===== config.mk =====
export PLATFORM = asap7
export DESIGN_NAME = preproc_seq_ctrl
export DESIGN_NICKNAME = d
export VERILOG_FILES = /design/src/rtl/preproc_pkg.sv /design/src/rtl/preproc_wdt.sv /design/src/rtl/preproc_seq_ctrl.sv
export SDC_FILE = /design/constraint.sdc
export NUM_CORES = 1
export LEC_CHECK = 0
export ABC_AREA = 1
export BUFFER_PORTS_ARGS = -buffer_cell BUFx4_ASAP7_75t_R
export CAP_MARGIN = 5
export CORE_UTILIZATION = 57
export CORNER = WC
export DETAILED_ROUTE_END_ITERATION = 10
export GPL_ROUTABILITY_DRIVEN = 0
export PLACE_DENSITY = 0.89
export SYNTH_ARGS = -nofsm -noshare
export SYNTH_HDL_FRONTEND = slang
export SYNTH_SLANG_ARGS = --single-unit

===== constraint.sdc =====
# times in ps, capacitances in fF
create_clock -name clk -period 728 [get_ports clk]
set_input_delay 145.6 -clock clk [delete_from_list [all_inputs] [get_ports clk]]
set_output_delay 145.6 -clock clk [all_outputs]
set_load 1 [all_outputs]

===== src/rtl/preproc_pkg.sv =====
// rtl/preproc_pkg.sv - shared types and constants for the preprocessing sequencer
package preproc_pkg;

  typedef enum logic [1:0] {
    IDLE = 2'd0,
    RUN  = 2'd1,
    DONE = 2'd2,
    ERR  = 2'd3
  } state_t;

  localparam int MAX_STAGES = 16;
  localparam int STG_W      = 4;

endpackage


===== src/rtl/preproc_wdt.sv =====
// rtl/preproc_wdt.sv - per-stage stall counter with clear/enable and timeout flag
module preproc_wdt #(
  parameter int TIMEOUT_CYC = 1_000_000
) (
  input  logic clk,
  input  logic rst_n,
  input  logic clr,
  input  logic en,
  output logic timeout
);

  localparam int CNT_W = (TIMEOUT_CYC > 1) ? $clog2(TIMEOUT_CYC) : 1;
  localparam logic [CNT_W-1:0] LIMIT = CNT_W'(TIMEOUT_CYC - 1);

  logic [CNT_W-1:0] cnt;

  // Count RUN cycles spent in the current stage; holds at the limit so it never wraps.
  always_ff @(posedge clk or negedge rst_n) begin
    if (!rst_n) begin
      cnt <= '0;
    end else if (clr) begin
      cnt <= '0;
    end else if (en && (cnt != LIMIT)) begin
      cnt <= cnt + 1'b1;
    end
  end

  assign timeout = en && (cnt == LIMIT);

endmodule


===== src/rtl/preproc_seq_ctrl.sv =====
// rtl/preproc_seq_ctrl.sv - configurable stage sequencer; optional stall watchdog via PREPROC_WDT_EN
module preproc_seq_ctrl
  import preproc_pkg::*;
#(
  parameter int NUM_STAGES  = 3,
  parameter int TIMEOUT_CYC = 1_000_000
) (
  input  logic                  clk,
  input  logic                  rst_n,
  input  logic                  start,
  input  logic                  cont,
  input  logic                  abort,
  input  logic [NUM_STAGES-1:0] stage_done,
  output logic [NUM_STAGES-1:0] stage_en,
  output logic [NUM_STAGES-2:0] buf_en,
  output logic [NUM_STAGES-2:0] buf_rw,
  output logic [3:0]            cur_stage,
  output logic                  busy,
  output logic                  frame_done,
  output logic                  err
);

  localparam logic [STG_W-1:0] LAST_STG = STG_W'(NUM_STAGES - 1);

  state_t            state, state_n;
  logic [STG_W-1:0]  stg, stg_n;
  logic [MAX_STAGES-1:0] done_pad;
  logic              adv;
  logic              timeout;

  logic [NUM_STAGES-1:0] stage_en_n;
  logic [NUM_STAGES-2:0] buf_en_n;
  logic [NUM_STAGES-2:0] buf_rw_n;
  logic [3:0]            cur_stage_n;

  // Widen stage_done so any stage index selects a bit without a range overflow.
  assign done_pad = MAX_STAGES'(stage_done);
  assign adv      = (state == RUN) && done_pad[stg];

`ifdef PREPROC_WDT_EN
  preproc_wdt #(
    .TIMEOUT_CYC(TIMEOUT_CYC)
  ) u_wdt (
    .clk     (clk),
    .rst_n   (rst_n),
    .clr     ((state != RUN) || adv || abort),
    .en      (state == RUN),
    .timeout (timeout)
  );
`else
  wire unused_timeout_cfg = (TIMEOUT_CYC > 0);
  assign timeout = 1'b0;
`endif

  // Next-state and stage-index selection; abort overrides every other event.
  always_comb begin
    state_n = state;
    stg_n   = stg;
    case (state)
      IDLE: begin
        if (start) begin
          state_n = RUN;
          stg_n   = '0;
        end
      end
      RUN: begin
        if (adv) begin
          if (stg == LAST_STG) begin
            state_n = DONE;
            stg_n   = '0;
          end else begin
            stg_n = stg + 1'b1;
          end
        end else if (timeout) begin
          state_n = ERR;
        end
      end
      DONE: begin
        state_n = cont ? RUN : IDLE;
        stg_n   = '0;
      end
`ifdef PREPROC_WDT_EN
      ERR: begin
        if (start) begin
          state_n = RUN;
          stg_n   = '0;
        end
      end
`endif
      default: begin
        state_n = IDLE;
        stg_n   = '0;
      end
    endcase
    if (abort) begin
      state_n = IDLE;
      stg_n   = '0;
    end
  end

  // Decode the upcoming state into output values so outputs register alongside it.
  always_comb begin
    stage_en_n  = '0;
    buf_en_n    = '0;
    buf_rw_n    = '0;
    cur_stage_n = '0;
    if (state_n == RUN) begin
      stage_en_n = NUM_STAGES'(1) << stg_n;
      for (int i = 0; i < NUM_STAGES - 1; i++) begin
        if (STG_W'(i) == stg_n) begin
          buf_en_n[i] = 1'b1;
          buf_rw_n[i] = 1'b1;
        end
        if (STG_W'(i + 1) == stg_n) begin
          buf_en_n[i] = 1'b1;
        end
      end
    end
    if ((state_n == RUN) || (state_n == ERR)) begin
      cur_stage_n = stg_n;
    end
  end

  // Sequencer state and registered outputs; reset clears everything at once.
  always_ff @(posedge clk or negedge rst_n) begin
    if (!rst_n) begin
      state      <= IDLE;
      stg        <= '0;
      stage_en   <= '0;
      buf_en     <= '0;
      buf_rw     <= '0;
      cur_stage  <= '0;
      busy       <= 1'b0;
      frame_done <= 1'b0;
      err        <= 1'b0;
    end else begin
      state      <= state_n;
      stg        <= stg_n;
      stage_en   <= stage_en_n;
      buf_en     <= buf_en_n;
      buf_rw     <= buf_rw_n;
      cur_stage  <= cur_stage_n;
      busy       <= (state_n == RUN);
      frame_done <= (state_n == DONE);
      err        <= (state_n == ERR);
    end
  end

endmodule


==> impl_metrics.json, run 1 <==
{
  "synth_xor_area_share_pct": 0,
  "status": "completed",
  "numPortBuffers": 20,
  "drc": 0,
  "hold_ws_ps": 76.5,
  "dp_hpwl_um": 164,
  "routed_wl_um": 186,
  "final_cell_mix": "INVx1 (22), BUFx4 (20), DFFASRHQNx1 (15), TIEHIx1 (15)",
  "hold_path.class": "in -> async",
  "yosysSeqAreaShare_pct": 44.9,
  "final_cell_area_um2": 16.2,
  "rsz0062_at_grt": "false",
  "root_buffer": "BUFx2",
  "final_cells": 165,
  "ys_warn_count": 1,
  "synth-compound-area-share_pct": 17.3,
  "maxCapViolCount": 0,
  "synth_comb_area_leader": "simple AND/OR/NAND/NOR gates",
  "dp_cells": 161,
  "syn_avg_cell_area_um2": 0.130,
  "synth-adder-area-share_pct": 0,
  "syn_inst": 97,
  "timing.rr.start": "stg[0]$_DFF_PN0_",
  "power_leakage_nw": 189,
  "timing.fmax_ghz": 2.17,
  "track_usage_pct": 6.07,
  "worstPathMaxFanout": 7,
  "relSlewSlack_pct": 53.3,
  "cts_tree": "done",
  "required_ps": 769,
  "start_util_pct": 59.4,
  "boundaryPins": 22,
  "ant_nets": 0,
  "clkTransAtPathRegs_ps": 47,
  "cts_resized": 0,
  "finClkSkew_ps": 6.74,
  "num_vias": 817,
  "cp-startpoint": "stg[0]$_DFF_PN0_",
  "diodes": 0,
  "start_kind": "register",
  "die_area_um2": 45.0,
  "fp.dieH_um": 6.71,
  "firstDrtPassIters": 2,
  "ir_worst_vdd_v": 0.000979,
  "drtIter0Drc": 18,
  "fin_crit_sh_pct": 63.3,
  "wl_per_cell_um": 1.13,
  "grt_pass1_wl_um": 338,
  "setup_viol": 0,
  "cts_buffer_depth": 2,
  "fp.dieW_um": 6.71,
  "layout_commonest_cell": "INVx1",
  "avgViaCountPerCell": 4.95,
  "clock_sinks": 15,
  "worst_pin_slew_ps": 149,
  "worstSkewPairLatency_ps": 66,
  "postCtsSetupRepairBufs": 0,
  "area_growth_pct": 28.3,
  "final.setup.tns_ps": 0,
  "hold_viol": 0,
  "p_per_area_nw_per_um2": 1810,
  "gr-total-overflow": 0,
  "core-area_um2": 21.3,
  "synth_simple_gate_area_share_pct": 24.0,
  "crit_path_end_kind": "register",
  "grt_pass1_vias": 861,
  "ys_types": 19,
  "crit_arrival_ps": 501,
  "critPathKind": "reg -> reg",
  "r2r_cells": 9,
  "cts_buffers": 3,
  "drive_gt1_share_pct": 32.8,
  "layout.nets": 140,
  "ctsHoldBuffers": 0,
  "place_area_um2": 15.9,
  "synth.cell_area_um2": 12.7,
  "fin_crit_ps": 461,
  "rows": 17,
  "drv_slew": 0,
  "grt_max_degree": 16,
  "ys_ff_latch": 15,
  "htree_levels": 1
}
-- layer usage --
layer / track usage (%) / wire length [um] / up-vias
M3: 13.6 / 97 / 51
M6: 0 / 0 / 0
M7: 0 / 0 / -
M1: - / - / 333
M2: 11.3 / 58 / 416
M5: 2.29 / 11 / 0
M4: 2.43 / 19 / 17
-- final cells by class --
class | instances | area [um^2]
Clock buffer | 3 | 0.219
Timing Repair Buffer | 20 | 2.04
Clock inverter | 1 | 0.0875
Inverter | 27 | 1.30
Multi-Input combinational cell | 49 | 5.22
Tie cell | 16 | 0.700
Tap cell | 34 | 0.991
Fill cell | 119 | 5.07
Sequential cell | 15 | 5.69
-- critical path: stages (launching register included) --
cell and delay (ps):
DFFASRHQNx1 155, NAND2x2 54, INVx2 30, NAND2x1 24
AOI21x1 30, NAND2x1 28, OAI21x1 31, AOI21x1 40
NAND2x2 25, INVx1 18
-- final timing paths --
check | to | slack (ps)
min | cur_stage[2]$_DFF_PN0_ | 76
min in group clk | stg[0]$_DFF_PN0_ | 98
max | buf_rw[1]$_DFF_PN0_ | 267
min reg2reg | stg[3]$_DFF_PN0_ | 106
max reg2reg | buf_rw[1]$_DFF_PN0_ | 267
max in group asynchronous | stg[1]$_DFF_PN0_ | 625
-- through the flow --
stage          setup slack [ps]  total power, W  util, %
3_3_place_gp                279       0.0000193     74.8
6_report                    267       0.0000295     76.2
2_1_floorplan               317       0.0000170        -
3_5_place_dp                269       0.0000194     74.8
5_1_grt                     245       0.0000308     76.2
4_1_cts                     265       0.0000296     76.2
-- sequential cells by signal (all words and copies together) (netlist names) --
| signal | cells |
|---|---|
| cur_stage | 4 |
| stg | 4 |
| buf_en | 2 |
| stage_en | 2 |
| buf_rw | 1 |
| frame_done | 1 |
| state | 1 |
-- cell families (layout without fill, tap and decap cells) --
family	Yosys count	count (layout)
simple gates	30	30
other cells	2	16
flops	15	15
buf+inv	31	51
compound gates	19	19
-- synth_stat cells --
cell,instances,share of area (%)
INVx1,22,7.6
DFFASRHQNx1,15,45
AOI21x1,9,8.3
OAI21x1,9,8.3
AND2x2,7,4.8
NOR2x1,6,4.1
AND3x1,5,3.5
NAND2x1,5,3.5
NAND2x2,5,5.8
BUFx2,3,1.7
INVx2,3,1.4
AND2x4,1,1.2
AO21x1,1,0.69
BUFx6f,1,1.2
INVx3,1,0.58
INVx4,1,0.69
NOR2x2,1,1.2
TIEHIx1,1,0.35
TIELOx1,1,0.35
-- where the power goes --
group	internal [W]	leakage, nW	switching, W
logic	0.00000295	157	0.00000404
registers	0.0000115	28.1	0.000000338
clock network	0.00000387	4.24	0.00000663
Power figures use the tool's default switching activity.
==> inputs of run 2 (changes only) <==
Settings changed: ABC_AREA 1 to 0, CORE_UTILIZATION 57 to 47, PLACE_DENSITY 0.89 to 0.8.
Clock period 728 ps to 369 ps, I/O delays scaled along.
==> run 2 against run 1 <==
The run now ends with setup timing unresolved. Wire length rose by 4.8%. Critical path depth down 4. Synthesized area is 9.8% lower. Sequential share of layout area rose by 1.4 points. Final cell count down 4.8%. Critical endpoint is now stage_en[2]$_DFF_PN0_.
==> impl_metrics.json, run 2 <==
{
  "final_cells": 157,
  "synth_commonest_cells": "DFFASRHQNx1 (15), INVx1 (14), AND2x2 (6), NAND2x1 (6)",
  "drv_slew": 0,
  "syn_avg_cell_area_um2": 0.141,
  "fp.dieH_um": 6.93,
  "cts_buffers": 3,
  "fin_crit_sh_pct": 102,
  "cp_num_buf_inv": 1,
  "rows": 17,
  "drc": 0,
  "relSlewSlack_pct": 71.3,
  "start_kind": "register",
  "critPathKind": "reg -> reg",
  "fin_ws_ps": -5.54,
  "routed_wl_um": 195,
  "dp_hpwl_um": 165,
  "yosysSeqAreaShare_pct": 49.8,
  "multi_input_area_um2": 4.27,
  "fp.dieW_um": 6.93,
  "num_vias": 820,
  "worst_pin_slew_ps": 91.9,
  "grt_max_degree": 16,
  "r2r_cells": 5,
  "violations": "setup timing",
  "final_cell_mix": "BUFx4 (20), DFFASRHQNx1 (15), TIEHIx1 (15), INVx1 (14), BUFx2 (13)",
  "die_area_um2": 48.0,
  "avgViaCountPerCell": 5.22,
  "cts_buffer_depth": 2,
  "drive_gt1_share_pct": 40.7,
  "area_growth_pct": 36.7,
  "dp_cells": 152,
  "reg_top3": "cur_stage: 4 flops, stg: 4 flops",
  "layout.nets": 132,
  "gr-total-overflow": 0,
  "maxCapViolCount": 0,
  "hold_path.class": "in -> async",
  "crit_path_cell_trace": "INVx4 > AND4x2 > AND4x2 > AOI21x1 > OA211x2",
  "core-area_um2": 22.3,
  "timing.fmax_ghz": 2.67,
  "ys_ff_latch": 15,
  "finClkSkew_ps": 5.27,
  "rsz0062_at_grt": "true",
  "hold_ws_ps": 8.11,
  "async_reset_ff_share_pct": 100,
  "track_usage_pct": 5.66,
  "nFillCells": 111,
  "required_ps": 433,
  "cp_num_cells": 5,
  "synth_top_cell_area_share_pct": 49.8,
  "synth_ff_type": "DFFASRHQNx1",
  "clock_sinks": 15,
  "numPortBuffers": 20,
  "ys_types": 23,
  "ir_worst_vdd_v": 0.00216,
  "cp_slowest_cell": "DFFASRHQNx1",
  "yosysTopAreaCell": "DFFASRHQNx1",
  "start_util_pct": 51.2,
  "final_util_pct": 69.9,
  "wl_per_cell_um": 1.24,
  "p_per_area_nw_per_um2": 4290,
  "cpPeakStageDelay_ps": 127,
  "ys_warn_count": 1,
  "drtIter0Drc": 1,
  "htree_levels": 1,
  "synth_area_leaders": "DFFASRHQNx1 (50%), INVx1 (5.4%), AND2x2 (4.6%), NAND2x1 (4.6%), OA211x2 (4.1%)",
  "ant_nets": 0,
  "synth.cell_area_um2": 11.4,
  "fin_crit_ps": 375,
  "root_buffer": "BUFx2",
  "setup_viol": 3,
  "boundaryPins": 22,
  "final-seq-area_um2": 5.69,
  "ctsHoldBuffers": 0,
  "syn_inst": 81,
  "firstDrtPassIters": 2,
  "crit_path_end_kind": "register",
  "grt_pass1_wl_um": 345,
  "worstSkewPairLatency_ps": 65,
  "hold_viol": 0,
  "power_leakage_nw": 177,
  "grt_pass1_vias": 829,
  "diodes": 0,
  "cts_tree": "done",
  "crit_path_frequent_cell": "AND4x2",
  "post-synth-top-count-cell": "DFFASRHQNx1",
  "worstPathMaxFanout": 5,
  "clkTransAtPathRegs_ps": 42,
  "crit_arrival_ps": 439,
  "path_delay_family": "simple AND/OR/NAND/NOR gates",
  "layout_commonest_cell": "BUFx4",
  "status": "complete, but fails checks"
}
[run 2: cell types whose count changed after synthesis, moves of 2 or more]
cell	previous run	this run
OAI21x1	9	0
OA211x2	0	4
AOI21x1	9	2
NAND2x2	5	0
INVx2	3	1
INVx1	22	14
NOR3x1	0	2
AND4x2	0	2
AO21x1	1	5
[run 2: repair_timing]
item                                    4_1_cts  5_1_grt
endpoints found under the setup margin        2        6
setup buffers                                 0        1
pin swaps                                     1        3
resized for setup                             0        1
[run 2: where the power goes]
part | internal [W] | total, W | leakage, nW | switching [W]
Combinational | 0.00000758 | 0.0000152 | 141 | 0.00000749
Sequential | 0.0000235 | 0.0000243 | 28.3 | 0.000000762
Clock | 0.0000154 | 0.0000275 | 7.07 | 0.0000121
[run 2: path summary, 6_finish.rpt]
path,startpoint,to,slack (ps)
worst max-delay path,state[0]$_DFF_PN0_,stage_en[2]$_DFF_PN0_,-6
max in group asynchronous,rst_n,buf_en[1]$_DFF_PN0_,338
worst max register to register,state[0]$_DFF_PN0_,stage_en[2]$_DFF_PN0_,-6
worst min register to register,stg[3]$_DFF_PN0_,stg[3]$_DFF_PN0_,103
worst min-delay path,rst_n,state[0]$_DFF_PN0_,8
min in group clk,abort,stg[0]$_DFF_PN0_,31
[run 2: per-layer routing]
| layer | track usage [%] | wire length, um |
|---|---|---|
| M5 | 3.33 | 11 |
| M2 | 9.79 | 62 |
| M7 | 0 | 0 |
| M3 | 12.4 | 104 |
| M4 | 2.14 | 17 |
| M6 | 0 | 0 |
[run 2: cell type report]
type / count / share of cell area [%]
sequential: 15 / 36.4
multi-input combinational: 42 / 27.4
timing repair buffer: 30 / 17.8
tap: 34 / 6.36
inverter: 16 / 4.86
tie: 16 / 4.49
clock buffer: 4 / 2.71
[run 2: per-stage QoR]
step | setup TNS (ps) | instance area [um^2] | power (W) | worst slack [ps]
after floorplan | -46.9 | 12.0 | 0.0000344 | -25.1
after global placement | 0 | 15.1 | 0.0000399 | 6.68
after detailed placement | -3.53 | 15.1 | 0.0000402 | -3.53
after CTS | -7.03 | 15.5 | 0.0000672 | -5.64
after global routing | -37.4 | 15.6 | 0.0000693 | -15.0
final | -10.7 | 15.6 | 0.0000670 | -5.54
[run 2: kinds of logic (layout without fill, tap and decap cells)]
kind of cell,count (synthesis),after routing,synth area share (%)
DFF,15,15,49.8
AOI/OAI and AO/OA,12,12,11.5
other,2,16,0.766
and+or+nand+nor,30,30,25.8
buffers and inverters,22,50,12.1
==> inputs of run 3 (changes only) <==
Settings changed: SETUP_SLACK_MARGIN from default to 5.0.
==> run 3 against run 2 <==
The run still ends with setup timing unresolved. Wire length down 5.1%. Cell area up 0.56%. Sequential share of layout area down 0.20 points. Clock skew up 0.55 ps. First-iteration DRC count rose to 30 times the previous value. Non-clock buffer count up 1. Critical path depth unchanged. Register-to-register slack worse by 7 ps. Hold slack worse by 0.55 ps. Largest cell class unchanged.
==> impl_metrics.json, run 3 (same netlist as run 2, synthesis figures left out) <==
{
  "diodes": 0,
  "maxCapViolCount": 0,
  "crit_arrival_ps": 441,
  "hold_ws_ps": 7.56,
  "gr-total-overflow": 0,
  "rsz0062_at_grt": "true",
  "drtIter0Drc": 30,
  "final_cell_mix": "BUFx4 (20), DFFASRHQNx1 (15), TIEHIx1 (15), INVx1 (14), BUFx2 (13)",
  "rows": 17,
  "relSlewSlack_pct": 71.6,
  "finClkSkew_ps": 5.81,
  "drc": 0,
  "start_kind": "register",
  "cts_tree": "done",
  "boundaryPins": 22,
  "grt_max_degree": 16,
  "ctsHoldBuffers": 0,
  "fin_crit_ps": 381,
  "start_util_pct": 51.2,
  "timing.fmax_ghz": 2.62,
  "num_vias": 825,
  "worstSkewPairLatency_ps": 65,
  "power_leakage_nw": 178,
  "area_growth_pct": 37.4,
  "fin_crit_sh_pct": 103,
  "crit_path_cell_trace": "INVx4 > AND4x2 > AND4x2 > AOI21x1 > OA211x2",
  "root_buffer": "BUFx2",
  "crit_path_frequent_cell": "AND4x2",
  "place_ws_ps": -8.97,
  "cts_buffer_depth": 2,
  "worst_pin_slew_ps": 90.8,
  "firstDrtPassIters": 2,
  "hold_viol": 0,
  "clock_sinks": 15,
  "grt_pass1_vias": 765,
  "fin_ws_ps": -12.4,
  "p_switching_w": 0.0000203,
  "htree_levels": 1,
  "cpPeakStageDelay_ps": 127,
  "reg_top3": "cur_stage: 4 flops, stg: 4 flops",
  "routed_wl_um": 185,
  "p_sw_share_pct": 30.1,
  "cp_slowest_cell": "DFFASRHQNx1",
  "core-area_um2": 22.3,
  "numPortBuffers": 20,
  "seqPwrFrac_pct": 36.1,
  "final_util_pct": 70.3,
  "fp.dieW_um": 6.93,
  "status": "complete, but fails checks",
  "fp.dieH_um": 6.93,
  "final_cells": 158,
  "die_area_um2": 48.0,
  "violations": "setup timing",
  "drv_slew": 0,
  "timing.rr.start": "state[0]$_DFF_PN0_",
  "worstPathMaxFanout": 5,
  "crit_path_end_kind": "register",
  "p_per_area_nw_per_um2": 4300,
  "design_power_total_w": 0.0000674,
  "avgViaCountPerCell": 5.22,
  "hold_path.class": "in -> async",
  "layout.nets": 133,
  "drive_gt1_share_pct": 41.1,
  "wl_per_cell_um": 1.17,
  "final-seq-area_um2": 5.69,
  "setup_viol": 4,
  "cp-startpoint": "state[0]$_DFF_PN0_",
  "grt_pass1_wl_um": 318,
  "track_usage_pct": 5.12,
  "clkTransAtPathRegs_ps": 40,
  "critPathKind": "reg -> reg",
  "multi_input_area_um2": 4.27,
  "path_delay_family": "simple AND/OR/NAND/NOR gates",
  "cts_buffers": 3,
  "ant_nets": 0,
  "dp_hpwl_um": 155,
  "layout_commonest_cell": "BUFx4",
  "required_ps": 429,
  "nFillCells": 124,
  "cp_num_buf_inv": 1,
  "power_frac_clock_pct": 40.7,
  "comb_power_share_pct": 23.2,
  "p_int_w": 0.0000469,
  "dp_cells": 152,
  "ir_worst_vdd_v": 0.00241
}
[run 3: cell count changes in the layout (fill, tap and decap cells not counted), sizes merged]
cell	previous run	this run
BUF	34	35
[run 3: layout make-up]
cell class,instances,area share [%]
Sequential cell,15,36.2
Multi-Input combinational cell,42,27.2
Timing Repair Buffer,31,18.2
Tap cell,34,6.32
Inverter,16,4.83
Tie cell,16,4.46
Clock buffer,4,2.70
[run 3: worst paths after layout]
path | endpoint | slack, ps | cells past startpoint
min in group clk | stg[0]$_DFF_PN0_ | 31 | 2
worst max-delay path | stage_en[2]$_DFF_PN0_ | -12 | 5
max in group asynchronous | frame_done$_DFF_PN0_ | 336 | 1
worst min register to register | stg[3]$_DFF_PN0_ | 107 | 1
worst max register to register | stage_en[2]$_DFF_PN0_ | -12 | 5
worst min-delay path | state[0]$_DFF_PN0_ | 8 | 1
[run 3: worst reg2reg max path, delay by kind of cell (launching register included)]
family,cells,stage delay [ps]
AOI/OAI and AO/OA,2,99
buffers and inverters,1,22
DFF,1,127
and+or+nand+nor,2,130
[run 3: per-stage QoR]
stage | setup TNS (ps) | instance area [um^2]
final | -24.1 | 15.7
after global routing | -49.0 | 15.7
after CTS | -20.4 | 15.6
after detailed placement | -13.9 | 15.1
after global placement | -11.7 | 15.1
after floorplan | -46.6 | 12.0
[run 3: timing repair]
action / in CTS / in global routing
resized for setup: 0 / 2
pin swaps: 1 / 2
endpoints found under the setup margin: 5 / 9
setup buffers: 1 / 1
[run 3: power by group through the flow]
stage	clock network [W]	logic, W	registers (W)
6_report	0.0000274	0.0000156	0.0000243
5_1_grt	0.0000291	0.0000164	0.0000244
4_1_cts	0.0000277	0.0000155	0.0000243
3_5_place_dp	0	0.0000152	0.0000251
3_3_place_gp	0	0.0000151	0.0000251
2_1_floorplan	0	0.00000939	0.0000250
[run 3: layer usage]
metal  wire length [um]  GRT usage, %  share of wire [%]
M7                    0             0                  0
M6                    0             0                  0
M5                    8          2.71                4.3
M4                   22          2.49                 12
M3                   92          9.62                 50
M2                   62          10.5                 34
